$ cat config.mk
export PLATFORM = asap7
export DESIGN_NAME = drive_cmd_decoder
export DESIGN_NICKNAME = d
export VERILOG_FILES = /design/src/rtl/drive_cmd_decoder.sv
export SDC_FILE = /design/constraint.sdc
export NUM_CORES = 1
export LEC_CHECK = 0
export ABC_CLOCK_PERIOD_IN_PS = 1040
export BUFFER_PORTS_ARGS = -buffer_cell BUFx2_ASAP7_75t_R
export CAP_MARGIN = 20
export CORE_MARGIN = 1.2
export CORE_UTILIZATION = 64
export CORNER = TC
export DETAILED_ROUTE_END_ITERATION = 8
export GPL_ROUTABILITY_DRIVEN = 1
export GPL_TIMING_DRIVEN = 1
export PLACE_DENSITY = 0.87
export SYNTH_ARGS = -nofsm -noshare
export SYNTH_HDL_FRONTEND = slang
export SYNTH_SLANG_ARGS = --single-unit
export TNS_END_PERCENT = 50
$ cat constraint.sdc
# times in ps, capacitances in fF
create_clock -name m_clock -period 1040 [get_ports m_clock]
set_clock_uncertainty 10 [all_clocks]
set_input_delay 156 -clock m_clock [delete_from_list [all_inputs] [get_ports m_clock]]
set_output_delay 156 -clock m_clock [all_outputs]
set_load 0.5 [all_outputs]
$ cat src/rtl/drive_cmd_decoder.sv
// Single-byte drive command decoder with trim pulse generator and link-loss watchdog.
// Optional echo of accepted bytes to UART TX when CMD_ECHO_EN is defined.
module drive_cmd_decoder #(
    parameter int unsigned TRIM_HOLD   = 1_000_001,
    parameter int unsigned WDOG_CYCLES = 50_000_000
) (
    input  logic       m_clock,
    input  logic       p_reset,
    input  logic [7:0] rx_data,
    input  logic       rx_valid,
    output logic [1:0] drive_mode,
    output logic       trim_plus_n,
    output logic       trim_minus_n,
    output logic [7:0] last_cmd,
    output logic [7:0] err_cnt,
    output logic       wdog_trip,
    output logic [7:0] tx_data,
    output logic       tx_valid,
    input  logic       tx_ready
);

    localparam int unsigned HOLD_W = 21;
    localparam int unsigned WDOG_W = 26;
    localparam logic [1:0]  MODE_STOP = 2'b00;
    localparam logic [1:0]  MODE_FWD  = 2'b01;
    localparam logic [1:0]  MODE_REV  = 2'b10;

    typedef enum logic [1:0] {ST_IDLE, ST_HOLD_P, ST_HOLD_M} trim_state_t;

    trim_state_t       state, state_nxt;
    logic [HOLD_W-1:0] hold_cnt, hold_cnt_nxt;
    logic [WDOG_W-1:0] wdog_cnt, wdog_cnt_nxt;
    logic [1:0]        drive_mode_nxt;
    logic [7:0]        last_cmd_nxt;
    logic [7:0]        err_cnt_nxt;
    logic              wdog_trip_nxt;

    logic is_fwd_c, is_rev_c, is_stop_c, is_plus_c, is_minus_c;
    logic is_mode_c, accept_c;

    // Byte classification; letters match either case
    always_comb begin
        is_fwd_c   = (rx_data == 8'h46) || (rx_data == 8'h66);
        is_rev_c   = (rx_data == 8'h42) || (rx_data == 8'h62);
        is_stop_c  = (rx_data == 8'h53) || (rx_data == 8'h73);
        is_plus_c  = (rx_data == 8'h2B);
        is_minus_c = (rx_data == 8'h2D);
        is_mode_c  = is_fwd_c || is_rev_c || is_stop_c;
        accept_c   = rx_valid && (is_mode_c || is_plus_c || is_minus_c);
    end

    // Next-state for mode, status counters, watchdog and trim FSM
    always_comb begin
        state_nxt      = state;
        hold_cnt_nxt   = hold_cnt;
        wdog_cnt_nxt   = wdog_cnt;
        drive_mode_nxt = drive_mode;
        last_cmd_nxt   = last_cmd;
        err_cnt_nxt    = err_cnt;
        wdog_trip_nxt  = wdog_trip;

        if (accept_c) begin
            last_cmd_nxt = rx_data;
            wdog_cnt_nxt = '0;
            if (is_mode_c) begin
                wdog_trip_nxt = 1'b0;
                if (is_fwd_c)      drive_mode_nxt = MODE_FWD;
                else if (is_rev_c) drive_mode_nxt = MODE_REV;
                else               drive_mode_nxt = MODE_STOP;
            end
        end else begin
            if (rx_valid && (err_cnt != 8'hFF)) err_cnt_nxt = err_cnt + 8'd1;
            // Expired watchdog holds its count and keeps forcing STOP
            if (wdog_cnt == WDOG_W'(WDOG_CYCLES - 1)) begin
                drive_mode_nxt = MODE_STOP;
                wdog_trip_nxt  = 1'b1;
            end else begin
                wdog_cnt_nxt = wdog_cnt + WDOG_W'(1);
            end
        end

        unique case (state)
            ST_IDLE: begin
                if (accept_c && is_plus_c) begin
                    state_nxt    = ST_HOLD_P;
                    hold_cnt_nxt = HOLD_W'(TRIM_HOLD - 1);
                end else if (accept_c && is_minus_c) begin
                    state_nxt    = ST_HOLD_M;
                    hold_cnt_nxt = HOLD_W'(TRIM_HOLD - 1);
                end
            end
            ST_HOLD_P, ST_HOLD_M: begin
                if (hold_cnt == '0) state_nxt = ST_IDLE;
                else                hold_cnt_nxt = hold_cnt - HOLD_W'(1);
            end
            default: state_nxt = ST_IDLE;
        endcase
    end

    always_ff @(posedge m_clock or negedge p_reset) begin
        if (!p_reset) begin
            state        <= ST_IDLE;
            hold_cnt     <= '0;
            wdog_cnt     <= '0;
            drive_mode   <= MODE_STOP;
            trim_plus_n  <= 1'b1;
            trim_minus_n <= 1'b1;
            last_cmd     <= '0;
            err_cnt      <= '0;
            wdog_trip    <= 1'b0;
        end else begin
            state        <= state_nxt;
            hold_cnt     <= hold_cnt_nxt;
            wdog_cnt     <= wdog_cnt_nxt;
            drive_mode   <= drive_mode_nxt;
            trim_plus_n  <= (state_nxt != ST_HOLD_P);
            trim_minus_n <= (state_nxt != ST_HOLD_M);
            last_cmd     <= last_cmd_nxt;
            err_cnt      <= err_cnt_nxt;
            wdog_trip    <= wdog_trip_nxt;
        end
    end

`ifdef CMD_ECHO_EN
    // One-entry echo buffer; a new byte overwrites an unsent one
    always_ff @(posedge m_clock or negedge p_reset) begin
        if (!p_reset) begin
            tx_data  <= '0;
            tx_valid <= 1'b0;
        end else if (accept_c) begin
            tx_data  <= rx_data;
            tx_valid <= 1'b1;
        end else if (tx_valid && tx_ready) begin
            tx_valid <= 1'b0;
        end
    end
`else
    logic unused_tx_ready;
    assign unused_tx_ready = tx_ready;
    assign tx_data  = '0;
    assign tx_valid = 1'b0;
`endif

endmodule

==> flow_summary.yaml, run 1 <==
critical_path:
  arrival_ps: 494
  end_kind: "flip-flop"
  crit_fanout: 34
  crit_type: "in -> reg"
  crit_path_start_kind: "primary input"
  crit_required_ps: 1072
clock_tree:
  cts_max_path_buffers: 2
  postCtsHoldBufs: 0
  post-cts-setup-buffers: 0
  cts_sinks: 70
  clk_pin_slew_ps: 30
  cts.repair.resized: 0
  htree_levels: 3
  insertion_delay_ps: 63
  root_buffer: "BUFx2"
  cts_tree: "done"
  cts_buffers: 9
timing:
  fin_ws_ps: 579
  hold_viol: 0
  post-route-min-period_ps: 461
  holdWs_ps: 46.5
  fin_setup_tns_ps: 0
  min_period_over_period: 0.443
  rsz0062_at_grt: "no"
  slew_violations: 0
  fmax_mhz: 2170
  finalSetupViolCount: 0
  worst_slew_pin_slew_ps: 274
  slew_headroom: 0.143
logic_synthesis:
  seq_area_frac_synth: 0.491
  synth_top_cell_by_area: "DFFASRHQNx1"
  postSynthAreaPerCell_sq_um: 0.147
  synth_comb_area_leader: "simple AND/OR/NAND/NOR gates"
  yosys.area_share.adder: 0
  synth_seq_cells: 70
  synth_xor_area_frac: 0.0356
  synth_flop_cell: "DFFASRHQNx1"
  syn_inst: 367
  synth.area.top_cells: "DFFASRHQNx1 49%, AND3x1 4.9%, NAND2x1 4.0%"
  ys_warn_count: 1
  synth_compound_area_frac: 0.149
  async_reset_ff_frac: 1.00
  synthSimpleGateAreaFrac: 0.256
  synth_top_area_frac: 0.491
  synth_cell_types: 38
  netlist_area_sq_um: 54.0
die:
  die_y_um: 11.6
  dieArea_sq_um: 134
  core.rowCount: 33
  core-area_sq_um: 81.3
  io-pin-count: 42
  start_util: 0.665
  fp.dieW_um: 11.6
route:
  dr_wl_m3_um: 512
  postRouteAntennaNets: 0
  m2_length_um: 299
  vias_per_cell: 6.99
  vias: 3749
  drc: 0
  wl_per_cell_um: 1.74
  dr.pass1.iters: 4
  drt_iter0_markers: 103
  m4WireLength_um: 83
  routed_wl_um: 934
place:
  place_ws_ps: 525
  portBuffers: 31
  gp_congestion: 0.574
  dp_hpwl_um: 665
pwr:
  intPower_uw: 145
  p_total_uw: 225
  p_sw_frac: 0.352
  pwr-share-seq: 0.478
  p_sw_uw: 79.1
  p_leak_nw: 40.6
  powerDensity_nw_per_um2: 3650
  pwr-share-clk: 0.219
  pwr-share-comb: 0.303
  ir_drop_mv: 1.15
cells_and_area:
  final_cell_mix: "70 x DFFASRHQNx1, 70 x TIEHIx1, 47 x INVx1"
  nNetsFinal: 479
  diodes: 0
  area_growth_pct: 14.0
  drive_gt1_frac: 0.213
global_route:
  grt_pass1_wl_um: 1560
  grt_max_degree: 71
  grt_pass1_vias: 3450
  grtUsageTotal: 0.0871
  grt_overflow_total: 0
run_status:
  outcome: "finished clean"
worst_hold_path:
  min_path_type: "reg -> reg"
run:
  maxCapViolations: 0
## power groups by stage
stage	clock (mW)	combinational [mW]	sequential, mW
after floorplan	0	0.0576	0.105
after global placement	0	0.0662	0.109
after detailed placement	0	0.0679	0.109
after CTS	0.0492	0.0681	0.107
after global routing	0.0512	0.0719	0.109
final	0.0491	0.0681	0.107
## per-stage QoR
step / instance area, sq um / cells / util
global placement: 60.1 / 522 / 0.739
finish: 61.6 / 536 / 0.757
global route: 61.6 / 536 / 0.757
floorplan: 57.4 / 444 / -
detailed placement: 60.1 / 522 / 0.739
CTS: 61.6 / 536 / 0.757
## worst max-delay path: stages
cell     delay (ps)
BUFx2            22
XNOR2x2          38
OR4x1            47
OAI22x1          38
NAND2x1          93
NAND2x1          50
AO32x1           31
## Yosys cell counts, types with 3 or more instances
library cell  count
DFFASRHQNx1      70
INVx1            47
AND3x1           30
NAND2x1          25
AO21x1           19
BUFx2            18
OAI21x1          18
OR3x1            15
AND2x2           13
OR4x1            13
AOI21x1          10
NOR2x1           10
OA21x2            9
AND4x1            8
AND5x1            7
OR2x2             7
XNOR2x2           7
OA211x2           5
XOR2x2            5
AO32x1            4
OAI22x1           4
OR5x1             3
## final timing paths
path	startpoint	to	slack, ps	depth (start not counted)
min	last_cmd[0]	last_cmd[0]	46	1
max	rx_data[2]	drive_mode[1]	579	7
min reg2reg	last_cmd[0]	last_cmd[0]	46	1
max in group asynchronous	p_reset	trim_minus_n	792	2
min in group asynchronous	p_reset	err_cnt[3]	125	2
max reg2reg	hold_cnt[0]	hold_cnt[5]	640	6
## kinds of logic (layout without fill, tap and decap cells)
logic type                after synthesis  count (layout)
AOI/OAI and AO/OA                      73              73
xor gates and xnor gates               12              12
buffers and inverters                  67              93
DFF                                    70              70
other                                   2              79
and+or+nand+nor                       143             143
## sequential cells by signal, indices dropped and copies added (netlist names)
signal	cells
err_cnt	8
wdog_cnt	26
wdog_trip	1
last_cmd	8
hold_cnt	21
drive_mode	2
trim_plus_n	1
trim_minus_n	1
state	2
## layout make-up
class	count	area, sq um
Timing Repair Buffer	32	2.35
Tie cell	79	3.46
Multi-Input combinational cell	228	23.8
Sequential cell	70	26.5
Clock buffer	14	1.46
Fill cell	396	19.7
Tap cell	66	1.92
Inverter	47	2.06
## layer usage
metal / up-vias / GRT usage / share of wire
M1: 1379 / - / -
M2: 2066 / 0.179 / 0.32
M3: 260 / 0.190 / 0.55
M4: 44 / 0.0237 / 0.089
M5: 0 / 0.0321 / 0.042
M6: 0 / 0 / 0
M7: - / 0 / 0
No activity file was read; power rests on OpenSTA's default activity.
==> run 2: changes to the inputs <==
Settings changed: ABC_AREA set to 1, ABC_CLOCK_PERIOD_IN_PS 1040 to 470, CORE_UTILIZATION 64 to 61, PLACE_DENSITY 0.87 to 0.83.
Clock period 1040 ps to 470 ps, I/O delays scaled along.
==> flow_summary.yaml, run 2 <==
cells_and_area:
  fin_area_sq_um: 75.4
  fill_cells: 550
  nNetsFinal: 615
  final_core_util: 0.705
  final_cell_mix: "71 x INVx1, 70 x DFFASRHQNx1, 70 x TIEHIx1"
  drive_gt1_frac: 0.184
  diodes: 0
  area_growth_pct: 11.8
  reg_top3: "wdog_cnt (26), hold_cnt (21)"
  final_common_cell: "INVx1"
  largest_reg_flops: 26
  largest_register: "wdog_cnt"
place:
  placed_area_sq_um: 73.8
  gp_congestion: 0.534
  place_ws_ps: 107
  dp_hpwl_um: 844
  portBuffers: 31
critical_path:
  critPathMostFrequentCell: "NOR2x1"
  crit_fanout: 15
  crit_type: "reg -> reg"
  max_stage_delay_ps: 86
  end_kind: "flip-flop"
  crit_path_start_kind: "flip-flop"
  cp_cell_sequence: "NAND2x2, NOR2x2, NAND3x2, NOR3x1, OAI21x1, NOR2x1, NOR2x1"
  crit_required_ps: 505
  slowest_stage: "DFFASRHQNx1"
  arrival_ps: 405
die:
  io-pin-count: 42
  start_util: 0.630
  core.rowCount: 38
  die_y_um: 12.9
  fp.dieW_um: 12.9
  dieArea_sq_um: 167
  core-area_sq_um: 107
logic_synthesis:
  post-synth-top-count-cell: "INVx1"
  netlist_area_sq_um: 67.4
  synth_flop_cell: "DFFASRHQNx1"
  synth_top_area_frac: 0.394
  synth.area.top_cells: "DFFASRHQNx1 39%, OAI21x1 9.3%, NOR2x1 7.9%"
  postSynthAreaPerCell_sq_um: 0.135
  synth_seq_cells: 70
  synth_common_cells: "71 x INVx1, 70 x DFFASRHQNx1, 61 x NOR2x1"
  synth_cell_types: 31
  async_reset_ff_frac: 1.00
  seq_area_frac_synth: 0.394
  synth_top_cell_by_area: "DFFASRHQNx1"
  syn_inst: 501
  ys_warn_count: 1
route:
  drt_iter0_markers: 127
  m4WireLength_um: 111
  vias: 4426
  drc: 0
  wl_per_cell_um: 1.63
  vias_per_cell: 6.47
  postRouteAntennaNets: 0
  dr_wl_m3_um: 561
  dr.pass1.iters: 4
  routed_wl_um: 1110
  m2_length_um: 415
clock_tree:
  cts_tree: "done"
  insertion_delay_ps: 65
  postCtsHoldBufs: 0
  clk_pin_slew_ps: 37
  cts_max_path_buffers: 2
  post-cts-setup-buffers: 0
  cts_sinks: 70
  htree_levels: 3
  root_buffer: "BUFx2"
  cts.repair.resized: 0
  cts_buffers: 9
pwr:
  ir_drop_mv: 3.64
  p_leak_nw: 49.6
  powerDensity_nw_per_um2: 8500
  p_total_uw: 641
timing:
  fmax_mhz: 2700
  fin_setup_tns_ps: 0
  finalSetupViolCount: 0
  slew_violations: 0
  worst_slew_pin_slew_ps: 208
  fin_ws_ps: 99.9
  slew_headroom: 0.350
  hold_viol: 0
  rsz0062_at_grt: "no"
  min_period_over_period: 0.788
  post-route-min-period_ps: 370
global_route:
  grt_pass1_vias: 4262
  grt_overflow_total: 0
  grt_pass1_wl_um: 1910
  grtUsageTotal: 0.0863
  grt_max_degree: 44
run:
  maxCapViolations: 0
run_status:
  outcome: "finished clean"
worst_hold_path:
  min_path_type: "in -> reg"
run 2: cell count changes in the layout (fill, tap and decap cells not counted), moves of 8 or more:
cell	previous run	this run
INVx1	47	71
NAND3x1	2	13
NOR2x1	10	61
AND3x1	30	21
OAI21x1	18	54
OR3x1	15	5
XOR2x2	5	13
OR4x1	13	5
AOI21x1	10	24
NAND2x1	25	58
run 2: critical path: cells and delay by family, from the launching register on:
kind,cells,cell delay (ps)
simple gates,6,166
flops,1,86
compound gates,1,83
run 2: logic make-up (layout without fill, tap and decap cells):
logic type	after synthesis	after routing	share of synthesized area
AOI/OAI and AO/OA	107	107	0.179
xor gates and xnor gates	17	17	0.0404
other	2	79	0.00130
DFF	70	70	0.394
buffers and inverters	94	124	0.0761
and+or+nand+nor	211	211	0.310
run 2: cell type report:
| cell class | instances | area, sq um | area share |
|---|---|---|---|
| sequential | 70 | 26.5 | 0.352 |
| inverter | 74 | 3.31 | 0.0439 |
| clock buffer | 14 | 1.46 | 0.0193 |
| tie | 79 | 3.46 | 0.0459 |
| timing repair buffer | 34 | 2.58 | 0.0342 |
| clock inverter | 2 | 0.146 | 0.00193 |
| multi-input combinational | 335 | 35.7 | 0.473 |
| tap | 76 | 2.22 | 0.0294 |
run 2: metrics by stage:
stage | hold WS (ps) | instances
3_3_place_gp | 46.6 | 668
5_1_grt | 8.14 | 684
4_1_cts | 11.9 | 684
3_5_place_dp | 47.2 | 668
6_report | 13.1 | 684
2_1_floorplan | 33.8 | 578
run 2: path summary, 6_finish.rpt:
path,endpoint,slack (ps),startpoint,depth (start not counted)
worst max-delay path,hold_cnt[19],100,hold_cnt[0],7
worst min-delay path,last_cmd[5],13,rx_data[5],2
worst max register to register,hold_cnt[19],100,hold_cnt[0],7
worst min register to register,drive_mode[0],46,drive_mode[0],1
max in group asynchronous,hold_cnt[9],323,p_reset,2
min in group asynchronous,wdog_cnt[23],22,p_reset,1
run 2: layer usage:
| metal | vias up | GRT usage |
|---|---|---|
| M7 | - | 0 |
| M6 | 2 | 0 |
| M5 | 3 | 0.0252 |
| M4 | 27 | 0.0249 |
| M3 | 228 | 0.173 |
| M2 | 2444 | 0.200 |
| M1 | 1722 | - |
run 2: power by group:
part	total, mW	internal, mW	leakage, nW	switching [mW]
sequential	0.260	0.205	11.6	0.0551
clock	0.114	0.0530	1.86	0.0610
combinational	0.266	0.115	36.2	0.152
==> run 3: changes to the inputs <==
Settings changed: ABC_CLOCK_PERIOD_IN_PS 470 to 370.
Clock period 470 ps to 370 ps, I/O delays scaled along.
==> flow_summary.yaml, run 3 (synthesized netlist as in run 2, its figures left out) <==
critical_path:
  reg2reg_from: "hold_cnt[0]"
  crit_required_ps: 406
  reg2reg_setup_slack_ps: 32
  crit_path_start_kind: "flip-flop"
  r2r_end: "hold_cnt[8]"
  crit_type: "reg -> reg"
  end_kind: "flip-flop"
  cp_cell_sequence: "NAND2x2, NOR2x2, NAND3x2, NOR2x1, AOI21x1, BUFx3, OAI21x1, OAI21x1"
  max_stage_delay_ps: 86
  critical-path-top-delay-family: "simple AND/OR/NAND/NOR gates"
  arrival_ps: 375
  crit_fanout: 9
  path_buf_inv: 1
  slowest_stage: "DFFASRHQNx1"
  reg2reg_depth: 8
  critPathMostFrequentCell: "OAI21x1"
clock_tree:
  cts_tree: "done"
  cts_buffers: 9
  post-cts-setup-buffers: 0
  insertion_delay_ps: 67
  root_buffer: "BUFx2"
  cts.repair.resized: 0
  clk_pin_slew_ps: 38
  cts_sinks: 70
  htree_levels: 3
  postCtsHoldBufs: 4
  cts_max_path_buffers: 2
cells_and_area:
  drive_gt1_frac: 0.197
  nNetsFinal: 625
  final_cell_mix: "71 x INVx1, 70 x DFFASRHQNx1, 70 x TIEHIx1"
  reg_top3: "wdog_cnt (26), hold_cnt (21)"
  area_growth_pct: 13.0
  largest_reg_flops: 26
  final_common_cell: "INVx1"
  diodes: 0
  largest_register: "wdog_cnt"
  fill_cells: 532
route:
  drc: 0
  postRouteAntennaNets: 0
  dr_wl_m3_um: 567
  drt_iter0_markers: 94
  routed_wl_um: 1120
  m4WireLength_um: 123
  vias: 4508
  dr.pass1.iters: 3
  wl_per_cell_um: 1.61
  m2_length_um: 405
  vias_per_cell: 6.50
timing:
  fin_setup_tns_ps: 0
  slew_headroom: 0.445
  hold_viol: 1
  post-route-min-period_ps: 338
  rsz0062_at_grt: "no"
  slew_violations: 0
  holdWs_ps: -4.65
  min_period_over_period: 0.914
  worst_slew_pin_slew_ps: 178
  finalSetupViolCount: 0
  fmax_mhz: 2960
place:
  portBuffers: 31
  dp_hpwl_um: 845
  gp_congestion: 0.542
die:
  core.rowCount: 38
  io-pin-count: 42
  core-area_sq_um: 107
  start_util: 0.630
  die_y_um: 12.9
  fp.dieW_um: 12.9
  dieArea_sq_um: 167
global_route:
  grtUsageTotal: 0.0870
  grt_max_degree: 34
  grt_overflow_total: 0
  grt_pass1_wl_um: 1920
  grt_pass1_vias: 4306
run_status:
  outcome: "finished, violations left"
  violations: "negative hold slack"
run:
  maxCapViolations: 0
worst_hold_path:
  min_path_type: "in -> async"
pwr:
  powerDensity_nw_per_um2: 10700
  ir_drop_mv: 4.26
  p_leak_nw: 50.9
[run 3: changes by cell type in the layout (fill, tap and decap cells not counted), sizes merged]
cell	delta
BUF	+8
INV	+2
[run 3: power breakdown]
group / internal [mW] / leakage, nW / switching (mW)
sequential: 0.261 / 11.6 / 0.0694
clock: 0.0588 / 1.78 / 0.0837
combinational: 0.148 / 37.5 / 0.193
total: 0.468 / 50.9 / 0.346
[run 3: worst max-delay path by stage]
| stage | from | end | slack (ps) | cells after the start |
|---|---|---|---|---|
| after global routing | hold_cnt[0] | hold_cnt[0] | 15 | 8 |
| after floorplan | hold_cnt[0] | hold_cnt[0] | 66 | 8 |
| final | hold_cnt[0] | hold_cnt[8] | 32 | 8 |
| after global placement | hold_cnt[0] | hold_cnt[2] | 39 | 8 |
| after detailed placement | hold_cnt[0] | hold_cnt[2] | 34 | 8 |
| after CTS | hold_cnt[0] | hold_cnt[4] | 33 | 8 |
[run 3: area by class of cell]
class	count	area, sq um	share of cell area
clock buffers	12	1.21	0.0159
clock inverters	4	0.335	0.00440
inverters	74	3.31	0.0435
multi-input cells	335	35.7	0.468
flip-flops and latches	70	26.5	0.348
well taps	76	2.22	0.0291
tie cells	79	3.46	0.0454
repair buffers	44	3.44	0.0452
[run 3: metrics by stage]
step | power [mW] | instance area, sq um | util | worst slack (ps) | std cells
global route | 0.845 | 76.2 | 0.712 | 15.2 | 694
finish | 0.813 | 76.2 | 0.712 | 31.8 | 694
floorplan | 0.625 | 70.8 | - | 66.4 | 578
detailed placement | 0.676 | 74.3 | 0.694 | 34.2 | 673
global placement | 0.670 | 74.3 | 0.694 | 39.3 | 673
CTS | 0.816 | 76.1 | 0.712 | 32.7 | 693
[run 3: per-layer routing]
layer | track usage | vias up | part of all wire
M1 | - | 1742 | -
M2 | 0.198 | 2503 | 0.36
M3 | 0.175 | 233 | 0.51
M4 | 0.0335 | 30 | 0.11
M5 | 0.0195 | 0 | 0.020
M6 | 0 | 0 | 0
M7 | 0 | - | 0
[run 3: worst register-to-register path, stage by stage (launching register included)]
cell	delay (ps)
DFFASRHQNx1	86
NAND2x2	32
NOR2x2	36
NAND3x2	32
NOR2x1	21
AOI21x1	33
BUFx3	41
OAI21x1	17
OAI21x1	10
